$ cat config.mk
export PLATFORM = asap7
export DESIGN_NAME = flagram_scanner_flat
export DESIGN_NICKNAME = d
export VERILOG_FILES = /design/src/rtl/flagram_scanner_if.sv /design/src/rtl/flagram_scanner.sv /design/src/flat_wrapper.sv
export SDC_FILE = /design/constraint.sdc
export NUM_CORES = 1
export LEC_CHECK = 0
export BUFFER_PORTS_ARGS = -buffer_cell BUFx2_ASAP7_75t_R
export CORE_MARGIN = 0.75
export CORE_UTILIZATION = 35
export CORNER = TC
export DETAILED_ROUTE_END_ITERATION = 8
export HOLD_SLACK_MARGIN = 2.0
export PLACE_DENSITY_LB_ADDON = 0.3
export SYNTH_ARGS = -nofsm -noshare
export SYNTH_HDL_FRONTEND = slang
export SYNTH_HIERARCHICAL = 1
export SYNTH_MINIMUM_KEEP_SIZE = 0
export SYNTH_SLANG_ARGS = --single-unit
$ cat constraint.sdc
# times in ps, capacitances in fF
create_clock -name i_w_clk -period 360 [get_ports i_w_clk]
set_input_delay 36 -clock i_w_clk [delete_from_list [all_inputs] [get_ports i_w_clk]]
set_output_delay 36 -clock i_w_clk [all_outputs]
set_load 2 [all_outputs]
$ cat src/rtl/flagram_scanner_if.sv
// Read-side bus between the flag scanner (master) and the flag RAM (slave).
// The scanner drives address and read enables; the RAM returns data or flags on one shared bus.
interface flagram_scanner_if #(
    parameter int p_address_width = 4,
    parameter int p_flags_width   = 16
);
    logic [p_address_width-1:0] o_w_address;
    logic                       o_w_we;
    logic                       o_w_oe;
    logic                       o_w_flags_out;
    logic [p_flags_width-1:0]   i_w_bus;

    modport master (
        output o_w_address,
        output o_w_we,
        output o_w_oe,
        output o_w_flags_out,
        input  i_w_bus
    );

    modport slave (
        input  o_w_address,
        input  o_w_we,
        input  o_w_oe,
        input  o_w_flags_out,
        output i_w_bus
    );
endinterface

$ cat src/rtl/flagram_scanner.sv
// Flag-RAM scanner: sweeps every word, reads data then latched flags, and reports the
// first match, its data and the total match count against a programmable mask.
module flagram_scanner #(
    parameter int p_address_width = 4,
    parameter int p_data_width    = 4,
    parameter int p_flags_width   = 16
) (
    input  logic                       i_w_clk,
    input  logic                       i_w_reset,
    input  logic                       i_w_start,
    input  logic [p_flags_width-1:0]   i_w_mask,
    input  logic                       i_w_mode_any,
    flagram_scanner_if.master          ram,
    output logic                       o_w_busy,
    output logic                       o_w_done,
    output logic                       o_w_found,
    output logic [p_address_width-1:0] o_w_first_addr,
    output logic [p_data_width-1:0]    o_w_first_data,
    output logic [p_address_width:0]   o_w_count
);

    localparam int c_count_width = p_address_width + 1;
    localparam logic [p_address_width-1:0] c_addr_last = {p_address_width{1'b1}};
    localparam logic [p_address_width-1:0] c_addr_step = {{(p_address_width-1){1'b0}}, 1'b1};
    localparam logic [c_count_width-1:0]   c_count_step = {{p_address_width{1'b0}}, 1'b1};

    typedef enum logic [1:0] {
        ST_IDLE = 2'd0,
        ST_RD   = 2'd1,
        ST_FL   = 2'd2,
        ST_DONE = 2'd3
    } state_t;

    state_t                     state_r;
    logic [p_address_width-1:0] addr_r;
    logic [p_flags_width-1:0]   mask_r;
    logic                       mode_any_r;
    logic [p_data_width-1:0]    data_r;
    logic                       oe_r;
    logic                       flags_out_r;
    logic                       busy_r;
    logic                       done_r;
    logic                       found_r;
    logic [p_address_width-1:0] first_addr_r;
    logic [p_data_width-1:0]    first_data_r;
    logic [c_count_width-1:0]   count_r;
    logic                       hit_s;

    // Any mode needs one masked flag set; all mode needs every masked flag set (empty mask always matches).
    function automatic logic flag_hit(input logic [p_flags_width-1:0] flags,
                                      input logic [p_flags_width-1:0] mask,
                                      input logic                     mode_any);
        logic [p_flags_width-1:0] masked;
        masked = flags & mask;
        if (mode_any) begin
            flag_hit = |masked;
        end else begin
            flag_hit = (masked == mask);
        end
    endfunction

    assign hit_s = flag_hit(ram.i_w_bus, mask_r, mode_any_r);

    // Scan sequencer: every bus enable and result is a register, so reset drops them at once.
    always_ff @(posedge i_w_clk or negedge i_w_reset) begin
        if (!i_w_reset) begin
            state_r      <= ST_IDLE;
            addr_r       <= {p_address_width{1'b0}};
            mask_r       <= {p_flags_width{1'b0}};
            mode_any_r   <= 1'b0;
            data_r       <= {p_data_width{1'b0}};
            oe_r         <= 1'b0;
            flags_out_r  <= 1'b0;
            busy_r       <= 1'b0;
            done_r       <= 1'b0;
            found_r      <= 1'b0;
            first_addr_r <= {p_address_width{1'b0}};
            first_data_r <= {p_data_width{1'b0}};
            count_r      <= {c_count_width{1'b0}};
        end else begin
            case (state_r)
                ST_IDLE: begin
                    done_r <= 1'b0;
                    if (i_w_start) begin
                        mask_r       <= i_w_mask;
                        mode_any_r   <= i_w_mode_any;
                        found_r      <= 1'b0;
                        first_addr_r <= {p_address_width{1'b0}};
                        first_data_r <= {p_data_width{1'b0}};
                        count_r      <= {c_count_width{1'b0}};
                        addr_r       <= {p_address_width{1'b0}};
                        oe_r         <= 1'b1;
                        flags_out_r  <= 1'b0;
                        busy_r       <= 1'b1;
                        state_r      <= ST_RD;
                    end else begin
                        oe_r        <= 1'b0;
                        flags_out_r <= 1'b0;
                        busy_r      <= 1'b0;
                    end
                end
                ST_RD: begin
                    // The RAM latches this word's flags on the same edge.
                    data_r      <= ram.i_w_bus[p_data_width-1:0];
                    oe_r        <= 1'b0;
                    flags_out_r <= 1'b1;
                    state_r     <= ST_FL;
                end
                ST_FL: begin
                    if (hit_s) begin
                        count_r <= count_r + c_count_step;
                        if (!found_r) begin
                            found_r      <= 1'b1;
                            first_addr_r <= addr_r;
                            first_data_r <= data_r;
                        end
                    end
                    if (addr_r == c_addr_last) begin
                        flags_out_r <= 1'b0;
                        busy_r      <= 1'b0;
                        done_r      <= 1'b1;
                        state_r     <= ST_DONE;
                    end else begin
                        addr_r      <= addr_r + c_addr_step;
                        oe_r        <= 1'b1;
                        flags_out_r <= 1'b0;
                        state_r     <= ST_RD;
                    end
                end
                ST_DONE: begin
                    done_r  <= 1'b0;
                    state_r <= ST_IDLE;
                end
                default: begin
                    oe_r        <= 1'b0;
                    flags_out_r <= 1'b0;
                    busy_r      <= 1'b0;
                    done_r      <= 1'b0;
                    state_r     <= ST_IDLE;
                end
            endcase
        end
    end

    assign ram.o_w_address   = addr_r;
    assign ram.o_w_we        = 1'b0;
    assign ram.o_w_oe        = oe_r;
    assign ram.o_w_flags_out = flags_out_r;
    assign o_w_busy          = busy_r;
    assign o_w_done          = done_r;
    assign o_w_found         = found_r;
    assign o_w_first_addr    = first_addr_r;
    assign o_w_first_data    = first_data_r;
    assign o_w_count         = count_r;

    flagram_scanner_checker u_checker (
        .clk       (i_w_clk),
        .rst_n     (i_w_reset),
        .we        (ram.o_w_we),
        .oe        (oe_r),
        .flags_out (flags_out_r),
        .busy      (busy_r),
        .done      (done_r)
    );

endmodule

// Protocol properties of the scanner's bus side.
module flagram_scanner_checker (
    input logic clk,
    input logic rst_n,
    input logic we,
    input logic oe,
    input logic flags_out,
    input logic busy,
    input logic done
);
    a_no_write: assert property (@(posedge clk) disable iff (!rst_n) !we);
    a_one_enable: assert property (@(posedge clk) disable iff (!rst_n) !(oe && flags_out));
    a_done_not_busy: assert property (@(posedge clk) disable iff (!rst_n) !(done && busy));
endmodule

$ cat src/flat_wrapper.sv
// flat-port wrapper written by rule: the top's interface ports become plain ports
module flagram_scanner_flat 
#(
    parameter int p_address_width = 4,
    parameter int p_data_width    = 4,
    parameter int p_flags_width   = 16
)
  (i_w_clk, i_w_reset, i_w_start, i_w_mask, i_w_mode_any, o_w_busy, o_w_done, o_w_found, o_w_first_addr, o_w_first_data, o_w_count, ram_o_w_address, ram_o_w_we, ram_o_w_oe, ram_o_w_flags_out, ram_i_w_bus);
  flagram_scanner_if #(.p_address_width(p_address_width), .p_flags_width(p_flags_width)) ram_i ();
  input  logic i_w_clk;
  input  logic i_w_reset;
  input  logic i_w_start;
  input  logic [p_flags_width-1:0] i_w_mask;
  input  logic i_w_mode_any;
  output logic o_w_busy;
  output logic o_w_done;
  output logic o_w_found;
  output logic [p_address_width-1:0] o_w_first_addr;
  output logic [p_data_width-1:0] o_w_first_data;
  output logic [p_address_width:0] o_w_count;
  output wire logic [$bits(ram_i.o_w_address)-1:0] ram_o_w_address;
  output wire logic [$bits(ram_i.o_w_we)-1:0] ram_o_w_we;
  output wire logic [$bits(ram_i.o_w_oe)-1:0] ram_o_w_oe;
  output wire logic [$bits(ram_i.o_w_flags_out)-1:0] ram_o_w_flags_out;
  input wire logic [$bits(ram_i.i_w_bus)-1:0] ram_i_w_bus;
  assign ram_o_w_address = ram_i.o_w_address;
  assign ram_o_w_we = ram_i.o_w_we;
  assign ram_o_w_oe = ram_i.o_w_oe;
  assign ram_o_w_flags_out = ram_i.o_w_flags_out;
  assign ram_i.i_w_bus = ram_i_w_bus;
  flagram_scanner #(.p_address_width(p_address_width), .p_data_width(p_data_width), .p_flags_width(p_flags_width)) u_core (.i_w_clk(i_w_clk), .i_w_reset(i_w_reset), .i_w_start(i_w_start), .i_w_mask(i_w_mask), .i_w_mode_any(i_w_mode_any), .ram(ram_i), .o_w_busy(o_w_busy), .o_w_done(o_w_done), .o_w_found(o_w_found), .o_w_first_addr(o_w_first_addr), .o_w_first_data(o_w_first_data), .o_w_count(o_w_count));
endmodule
## Yosys cells after proc, flatten, opt, wreduce, memory -nomap -nowiden

Index checks and enable logic that the tools add are counted.

- Bits in registers: 45
- Bits in latches: 0
- RAM bits: 0
- Bits in read-only memories: 0
- Bits of input ports: 36
- Output and inout bits: 23
- Word-level logic and storage cells: 68
- Memories: 0

- Add/sub/neg operators: 2
- $mul: 0
- Divide/modulo/power cells: 0
- $lt $le $gt $ge: 0
- Eq/ne operators: 10
- Shifts and indexed selects: 0
- Muxes and demuxes: 27
- Bitwise gates (word level): 1
- Reduce and logical (&&, ||, !) cells: 15

Operators with widths:

| operator | count |
|---|---|
| 4-bit 2-to-1 mux | 6 |
| 4-bit one-hot mux with 2 select lines | 3 |
| 16-bit bitwise AND | 1 |
| 16-bit equality test | 1 |
| 16-bit OR reduction | 1 |
| 5-bit 2-to-1 mux | 2 |
| 5-bit one-hot mux with 2 select lines | 1 |
| 1-bit one-hot mux with 2 select lines | 4 |
| 2-bit one-hot mux with 4 select lines | 1 |
| 2-bit AND reduction | 4 |
| 1-bit 2-to-1 mux | 7 |
| 2-bit != test, second input constant | 3 |
| 3-bit AND reduction | 2 |
| 2-bit nonzero test | 3 |
| 5-bit by 1-bit adder with 5-bit output, second input constant | 1 |
| 4-bit by 1-bit adder with 4-bit output, second input constant | 1 |
| 2-bit equality test, second input constant | 2 |
| 4-bit equality test, second input constant | 1 |
| 2-bit 2-to-1 mux | 2 |
| 2-bit by 1-bit != test with 1-bit output, second input constant | 2 |
| 4-bit AND reduction | 1 |
| 2-bit OR reduction | 2 |
| 1-bit one-hot mux with 3 select lines | 1 |
| 3-bit nonzero test | 1 |
| 2 further kinds | 2 |

## Depth between registers and ports, before layout

Gate-level depths: netlist (run 1).

- Depth after elaboration: 5
- Gate-level depth with buffers: 8
- Depth with buffers taken out: 6

## Least setup slack after synthesis (run 1)

OpenSTA, ideal clock, no wires.

- Path kind: register to register
- From: reg u_core.addr_r[0] (netlist: u_core/ram.o_w_address[0])
- To: reg u_core.addr_r[1] (netlist: u_core/ram.o_w_address[1])
- Setup time: 20.8 ps
- Arrival time: 252.8 ps
- Required time: 339.2 ps
- Setup slack: 86.4 ps
- Stages on the path, launching flop included: 8
- Path buffers: 1
- Period minus slack after synthesis: 273.6 ps
- Cells stage by stage: DFFASRHQNx1 -> OR3x1 -> OR2x2 -> INVx1 -> OA21x2 -> BUFx2 -> OR3x1 -> AND3x1

- Longest elaborated chain between the ends: 3
- Elaborated cells between the ends (all ways): 6
- Those cells by class: add/sub: 1; eq/ne: 2; mux: 2; reduce/logical: 1

RTL lines:

| what | RTL line | text |
|---|---|---|
| start, declared | flagram_scanner.sv:35 | `logic [p_address_width-1:0] addr_r;` |
| start signal, assigned | flagram_scanner.sv:68 | `addr_r <= {p_address_width{1'b0}};` |
| start signal, assigned | flagram_scanner.sv:91 | `addr_r <= {p_address_width{1'b0}};` |
| start signal, assigned | flagram_scanner.sv:124 | `addr_r <= addr_r + c_addr_step;` |
| 4-bit by 1-bit adder with 4-bit output / 4-bit equality test (equally long branches) | flagram_scanner.sv:124, flagram_scanner.sv:118 |  |
| 4-bit 2-to-1 mux / 2-bit != test (equally long branches) | - |  |
| 4-bit one-hot mux with 2 select lines / 3-bit AND reduction (equally long branches) | - |  |

Parallel ways exist; a longest one is shown, timed or not. The select of a mux whose other input is x is not followed.
A chain may end at the register's enable or synchronous reset.

## Worst setup path after layout (run 1)

- From: reg u_core.mask_r[4]
- To: reg u_core.count_r[1] (netlist: u_core/o_w_count[1])

- Longest elaborated chain between the ends: 5
- Elaborated cells between the ends (all ways): 6
- Those cells by class: eq/ne: 2; mux: 1; bitwise: 1; reduce/logical: 2

RTL lines:

| what | RTL line | text |
|---|---|---|
| start, declared | flagram_scanner.sv:36 | `logic [p_flags_width-1:0] mask_r;` |
| start signal, assigned | flagram_scanner.sv:69 | `mask_r <= {p_flags_width{1'b0}};` |
| start signal, assigned | flagram_scanner.sv:85 | `mask_r <= i_w_mask;` |
| 16-bit bitwise AND | flagram_scanner.sv:54 | `masked = flags & mask;` |
| 16-bit equality test / 16-bit OR reduction (equally long branches) | flagram_scanner.sv:58, flagram_scanner.sv:56 |  |
| 1-bit 2-to-1 mux (*) | flagram_scanner.sv:55 | `if (mode_any) begin` |
| 2-bit by 1-bit != test with 1-bit output (no line) (*) | - |  |
| 3-bit AND reduction (no line) (*) | - |  |
| end signal, assigned | flagram_scanner.sv:79 | `count_r <= {c_count_width{1'b0}};` |
| end signal, assigned | flagram_scanner.sv:90 | `count_r <= {c_count_width{1'b0}};` |
| end signal, assigned | flagram_scanner.sv:111 | `count_r <= count_r + c_count_step;` |
| end, declared | flagram_scanner.sv:46 | `logic [c_count_width-1:0] count_r;` |

Every way passes the cells marked *; elsewhere a longest branch is shown, timed or not.

==> results.tsv, run 1 <==
metric	value	unit
outcome	complete, no violations	
critical_path.startpoint_type	register	
routed_wl	630	microns
yosys_warnings	33	
synth_cells	222	
vias_in_the_first_global_route	2244	
filler_free_cell_count_of_the_finished_design	399	
ios	59	
place.detailed.hpwl	487	microns
number_of_placed_instances_taps_included	386	
synth_seq_area_share	51.9	%
floorplan.die.height	11.2	microns
worst_ep_arrival_time	329	ps
cts.repair_timing.setup_buffer_count	0	
number_of_nets_in_the_final_layout	364	
critical_path_peak_fanout	7	
syn_area	32.9	sq um
initial_utilization	36.0	%
drt_pass1_iterations	6	
syn_to_final_growth	26.8	%
worst-setup-path-type	register to register	
worst_vdd_ir	3.54	mV
sinks_on_the_clock_net	45	
power-per-cell-area	15100	nW/um^2
final_common_cell	BUFx2	
iter_0_drt_violations	66	
die_width	11.2	microns
worst_slew_pin_slew	198	ps
ys_seq_elements	45	
post_synth_top_area_share	51.9	%
post_synth_num_cell_types	31	
static-leakage-power	0.0272	uW
final_standard_cell_area_without_fillers	41.7	sq um
antenna_violation_net_count_after_detailed_routing	0	
overall_die_area	125	sq um
hold_path_class	input pin to register	
dr_total_vias	2335	
grt_pass1_wl	1020	microns
fin_tns_setup	0	ps
clk_transition_reported_paths	41	ps
cp_data_required_time	399	ps
cts_made_buffers	5	
worstSkewPairLatency	55	ps
worst_clk_skew	5.53	ps
syn-mean-instance-area	0.148	sq um
period_needed	289	ps
max-cap-violations	0	
rsz0062_at_grt	no	
utilization	45.6	%
fraction_of_layout_instances_using_a_drive_strength_above_1	34.0	%
dpl_cell_area	40.5	sq um
drc_errors	0	
globalRouteOverflowTotal	0	
placement.io_buffers	57	
setup_viol_count_final	0	
report.final.slew_viol_count	0	
site_row_count	35	
layout.cells.most_common_list	68 x BUFx2, 45 x DFFASRHQNx1, 45 x TIEHIx1	
clk_root_buffer_cell	BUFx2	
hold_viol_final	0	
end_kind	register	
htreeDepth	2	
insertedDiodeCount	0	
gpl.final_weighted_congestion	0.537	
tritoncts	done	
post_drt_via_cell_ratio	5.85	
synth_largest_area_cell	DFFASRHQNx1	
core_region_area	91.3	sq um
clock_path_buffers	2	
finalCritPeriodShare	80.4	%
largest_net_degree_at_the_start_of_global_routing	46	
grt_usage	6.43	%
slew_headroom	38.2	%
yosys-top-cells-area	DFFASRHQNx1 52%, AO21x1 8.0%, OAI22x1 7.5%	
route.detailed.wl_per_inst	1.58	microns
max_freq	3460	MHz
cells in the mapped netlist, drive strengths merged:
| cell | instances |
|---|---|
| NOR2 | 11 |
| AND4 | 1 |
| TIELO | 1 |
| AO22 | 6 |
| OAI22 | 17 |
| INV | 42 |
| AO32 | 1 |
| TIEHI | 1 |
| NAND2 | 2 |
| AOI22 | 1 |
| XNOR2 | 1 |
| OAI21 | 3 |
| OR2 | 1 |
| NAND3 | 1 |
| AO222 | 1 |
| OR3 | 6 |
| AND3 | 4 |
| AO21 | 32 |
| AND2 | 22 |
| DFFASRHQN | 45 |
| BUF | 9 |
| AOI21 | 3 |
| OA31 | 1 |
| OR4 | 3 |
| OA211 | 2 |
| OA21 | 5 |
stage by stage:
| step | total power (uW) | worst slack (ps) | hold slack (ps) |
|---|---|---|---|
| 3_5_place_dp | 550 | 78.3 | 57.8 |
| 6_report | 631 | 70.7 | 8.58 |
| 3_3_place_gp | 547 | 80.0 | 57.7 |
| 2_1_floorplan | 498 | 86.4 | 14.8 |
| 4_1_cts | 635 | 71.5 | 8.07 |
| 5_1_grt | 659 | 63.3 | 5.23 |
cells by family after synthesis:
group	synth area share [%]
buffers and inverters	7.80
flip-flops	51.9
AO/OA/AOI/OAI	24.9
AND/OR/NAND/NOR	14.6
other	0.266
XOR/XNOR	0.488
sequential cells by signal, indices dropped and copies added, names as in the netlist:
signal / count
u_core/ram.o_w_oe: 1
u_core/ram.o_w_address: 4
u_core/o_w_found: 1
u_core/data_r: 4
u_core/o_w_first_addr: 4
u_core/mask_r: 16
u_core/o_w_busy: 1
u_core/ram.o_w_flags_out: 1
u_core/o_w_count: 5
u_core/o_w_first_data: 4
u_core/state_r: 2
u_core/mode_any_r: 1
u_core/o_w_done: 1
power by group:
group          internal (uW)  total [uW]  switching, uW
Clock                   40.1        87.6           47.5
Sequential               211         268           56.7
Combinational            132         276            144
Total                    383         631            248
area by class of cell:
cell class | instances | area, sq um
fillers | 519 | 49.7
tie cells | 46 | 2.01
flip-flops and latches | 45 | 17.1
well taps | 70 | 2.04
repair buffers | 64 | 4.69
multi-input cells | 124 | 13.2
clock buffers | 8 | 0.846
inverters | 42 | 1.87
routing by layer:
metal / share of wire [%] / global-route usage, % / routed length [microns]
M4: 8.6 / 2.60 / 54
M7: 0 / 0 / 0
M3: 47 / 12.4 / 294
M5: 2.7 / 1.42 / 17
M6: 0 / 0 / 0
M2: 42 / 15.2 / 264
final timing paths:
check	depth (start not counted)	slack, ps	from	endpoint
setup reg to reg	6	71	u_core/mask_r[4]$_DFFE_PN0P_	u_core/o_w_count[1]$_DFFE_PN0P_
hold / removal	3	9	i_w_mask[1]	u_core/mask_r[1]$_DFFE_PN0P_
max in group asynchronous	1	307	i_w_reset	u_core/mask_r[8]$_DFFE_PN0P_
setup / recovery	6	71	u_core/mask_r[4]$_DFFE_PN0P_	u_core/o_w_count[1]$_DFFE_PN0P_
min in group asynchronous	1	13	i_w_reset	u_core/o_w_first_addr[3]$_DFFE_PN0P_
hold reg to reg	1	56	u_core/o_w_first_data[1]$_DFFE_PN0P_	u_core/o_w_first_data[1]$_DFFE_PN0P_
worst max-delay path, stage by stage (launching register included):
cell         delay [ps]
DFFASRHQNx1          70
INVx1                16
AO222x2              42
OR3x1                35
OR3x2                50
NAND2x1              33
AO21x2               26
what timing repair did:
item	4_1_cts	5_1_grt
hold buffers	5	0
endpoints found under the hold margin	5	0
gates resized for setup	0	0
(Power assumes the default switching activity.)
==> inputs of run 2 (changes only) <==
Settings changed: ABC_AREA set to 1.
Clock period 360 ps to 240 ps, I/O delays scaled along.
==> results.tsv, run 2 <==
metric	value	unit
fraction_of_layout_instances_using_a_drive_strength_above_1	40.1	%
overall_die_area	140	sq um
syn_to_final_growth	44.2	%
final.hold.worst_slack	-0.0440	ps
iter_0_drt_violations	36	
layout.cells.most_common_list	106 x BUFx2, 63 x NOR2x1, 45 x DFFASRHQNx1, 45 x TIEHIx1, 44 x BUFx3	
ys_async_sr_fraction	100	%
outcome	finished, violations left	
route.detailed.wl_per_inst	1.29	microns
htreeDepth	2	
period_needed	270	ps
yosys_warnings	33	
clk_root_buffer_cell	BUFx2	
hold_path_class	input pin to asynchronous set/reset pin	
clock_path_buffers	2	
fin_tns_setup	-330	ps
synth.top_cells.by_count	63 x NOR2x1, 45 x DFFASRHQNx1, 41 x INVx1	
number_of_nets_in_the_final_layout	506	
hold_viol_final	1	
site_row_count	38	
syn-mean-instance-area	0.136	sq um
dr_total_vias	2841	
sinks_on_the_clock_net	45	
grt_pass1_wl	1200	microns
place_worst_setup_slack	-30.5	ps
static-leakage-power	0.0389	uW
power-per-cell-area	22600	nW/um^2
synth-adder-area-share	0	%
max_ffs_per_register	16	
post_synth_num_cell_types	28	
worst_r2r_startpoint	u_core/mask_r[10]$_DFFE_PN0P_	
setup_viol_count_final	16	
fillerInstances	587	
report.final.slew_viol_count	0	
insertedDiodeCount	0	
worst_clk_skew	6.08	ps
max_freq	3710	MHz
timing.reg2reg.worst_path_depth	9	
failed_checks	hold timing, setup timing	
critical_path.startpoint_type	register	
yosys.area_share.simple	28.4	%
multi_input_area	17.8	sq um
registers.top_by_ff_count	u_core/mask_r	
share_seq_of_total_power	33.6	%
ios	59	
drt_pass1_iterations	2	
post_synth_top_area_share	45.5	%
finalCritPeriodShare	112	%
globalRouteOverflowTotal	0	
initial_utilization	35.5	%
synthesized_area_fraction_occupied_by_ao_oa_aoi_and_oai_cells	16.5	%
final_common_cell	BUFx2	
end_kind	register	
routed_wl	705	microns
die_width	11.9	microns
syn_area	37.5	sq um
gpl.final_weighted_congestion	0.533	
largest_net_degree_at_the_start_of_global_routing	46	
cell_with_the_most_instances_after_synthesis	NOR2x1	
placement.io_buffers	57	
slew_headroom	38.9	%
clk_transition_reported_paths	47	ps
worstSkewPairLatency	58	ps
reg2reg_slack	-30	ps
cp_data_required_time	278	ps
worst_ep_arrival_time	307	ps
p_sw_share	41.4	%
synth_seq_area_share	45.5	%
worst-setup-path-type	register to register	
drc_errors	0	
power.clock.fraction	8.8	%
post_drt_via_cell_ratio	5.19	
setup_slack	-29.7	ps
rsz0062_at_grt	yes	
synth_largest_area_cell	DFFASRHQNx1	
core_region_area	106	sq um
ys_seq_elements	45	
synth_cells	276	
critical_path_peak_fanout	5	
internal_power	715	uW
worst_vdd_ir	6.66	mV
overall_power_after_layout	1220	uW
dominantRegCellSynth	DFFASRHQNx1	
cts_made_buffers	5	
worst_slew_pin_slew	195	ps
critical_path.reg2reg.endpoint	u_core/o_w_count[3]$_DFFE_PN0P_	
place.detailed.hpwl	553	microns
max-cap-violations	0	
yosys-top-cells-area	DFFASRHQNx1 45%, NOR2x1 15%, AO21x1 7.0%	
power.net_switching	505	uW
post_synth_xor_area_fraction	1.71	%
sequential_cell_area	17.1	sq um
grt_usage	6.63	%
dominant_combinational_cell_family_by_area_after_synthesis	simple AND/OR/NAND/NOR gates	
tritoncts	done	
antenna_violation_net_count_after_detailed_routing	0	
combinational_power_share	57.6	%
floorplan.die.height	11.9	microns
vias_in_the_first_global_route	2778	
-- run 2: cell types whose count changed after synthesis, moves of 5 or more --
cell and delta:
NOR2x1 +52, NAND2x1 +21, AND2x2 -16, OAI22x1 -11
AO22x1 -6, OR3x1 -5
-- run 2: cell type report --
cell class,instances,share of cell area [%]
inverter,48,4.29
tap,76,4.10
clock buffer,5,0.674
tie,46,3.72
clock inverter,3,0.485
sequential,45,31.5
timing repair buffer,151,22.3
multi-input combinational,173,32.9
-- run 2: repair_timing --
| item | in CTS | in global routing |
|---|---|---|
| setup buffers | 1 | 4 |
| hold endpoints to repair | 22 | 0 |
| pin swaps | 10 | 9 |
| gates resized for setup | 4 | 0 |
| hold buffers | 44 | 0 |
| endpoints found under the setup margin | 15 | 17 |
-- run 2: worst max-delay path, stage by stage (launching register included) --
cell	delay (ps)
DFFASRHQNx1	84
BUFx3	29
OAI22x1	13
NOR2x1	15
NAND2x1	13
NOR2x1	13
OAI21x1	14
OAI21x1	25
BUFx6f	29
OAI22x1	13
-- run 2: how the worst max path moves through the flow --
stage                                        from                                    to  depth (start not counted)
floorplan           u_core/mask_r[10]$_DFFE_PN0P_  u_core/o_w_first_addr[0]$_DFFE_PN0P_                          9
global placement    u_core/mask_r[10]$_DFFE_PN0P_       u_core/o_w_count[4]$_DFFE_PN0P_                          9
detailed placement  u_core/mask_r[10]$_DFFE_PN0P_       u_core/o_w_count[3]$_DFFE_PN0P_                          9
CTS                 u_core/mask_r[10]$_DFFE_PN0P_       u_core/o_w_count[3]$_DFFE_PN0P_                          9
global route        u_core/mask_r[12]$_DFFE_PN0P_  u_core/o_w_first_data[1]$_DFFE_PN0P_                         10
finish              u_core/mask_r[10]$_DFFE_PN0P_       u_core/o_w_count[3]$_DFFE_PN0P_                          9
-- run 2: cell families after synthesis --
logic type             after synthesis
AND/OR/NAND/NOR                    111
AO/OA/AOI/OAI                       58
buffers and inverters               56
flip-flops                          45
XOR/XNOR                             4
other                                2
-- run 2: stage by stage --
| stage | std cells | hold slack [ps] | cell area, sq um | utilization [%] |
|---|---|---|---|---|
| 3_3_place_gp | 490 | 48.5 | 49.6 | 46.9 |
| 4_1_cts | 543 | 2.06 | 53.7 | 50.8 |
| 6_report | 547 | -0.0440 | 54.1 | 51.1 |
| 3_5_place_dp | 490 | 48.7 | 49.6 | 46.9 |
| 2_1_floorplan | 320 | 2.84 | 39.7 | - |
| 5_1_grt | 547 | 2.36 | 54.1 | 51.1 |
-- run 2: power by group through the flow --
stage	registers, uW	logic [uW]	clock network (uW)
global placement	418	672	0
finish	409	703	107
floorplan	418	453	0
detailed placement	419	676	0
global route	418	744	116
CTS	411	696	110
-- run 2: per-layer routing --
| metal | track usage (%) | up-vias | wire length, microns | part of all wire, % |
|---|---|---|---|---|
| M1 | - | 1195 | - | - |
| M2 | 15.3 | 1500 | 294 | 42 |
| M3 | 13.3 | 122 | 337 | 48 |
| M4 | 2.04 | 24 | 55 | 7.8 |
| M5 | 1.84 | 0 | 19 | 2.7 |
| M6 | 0 | 0 | 0 | 0 |
| M7 | 0 | - | 0 | 0 |
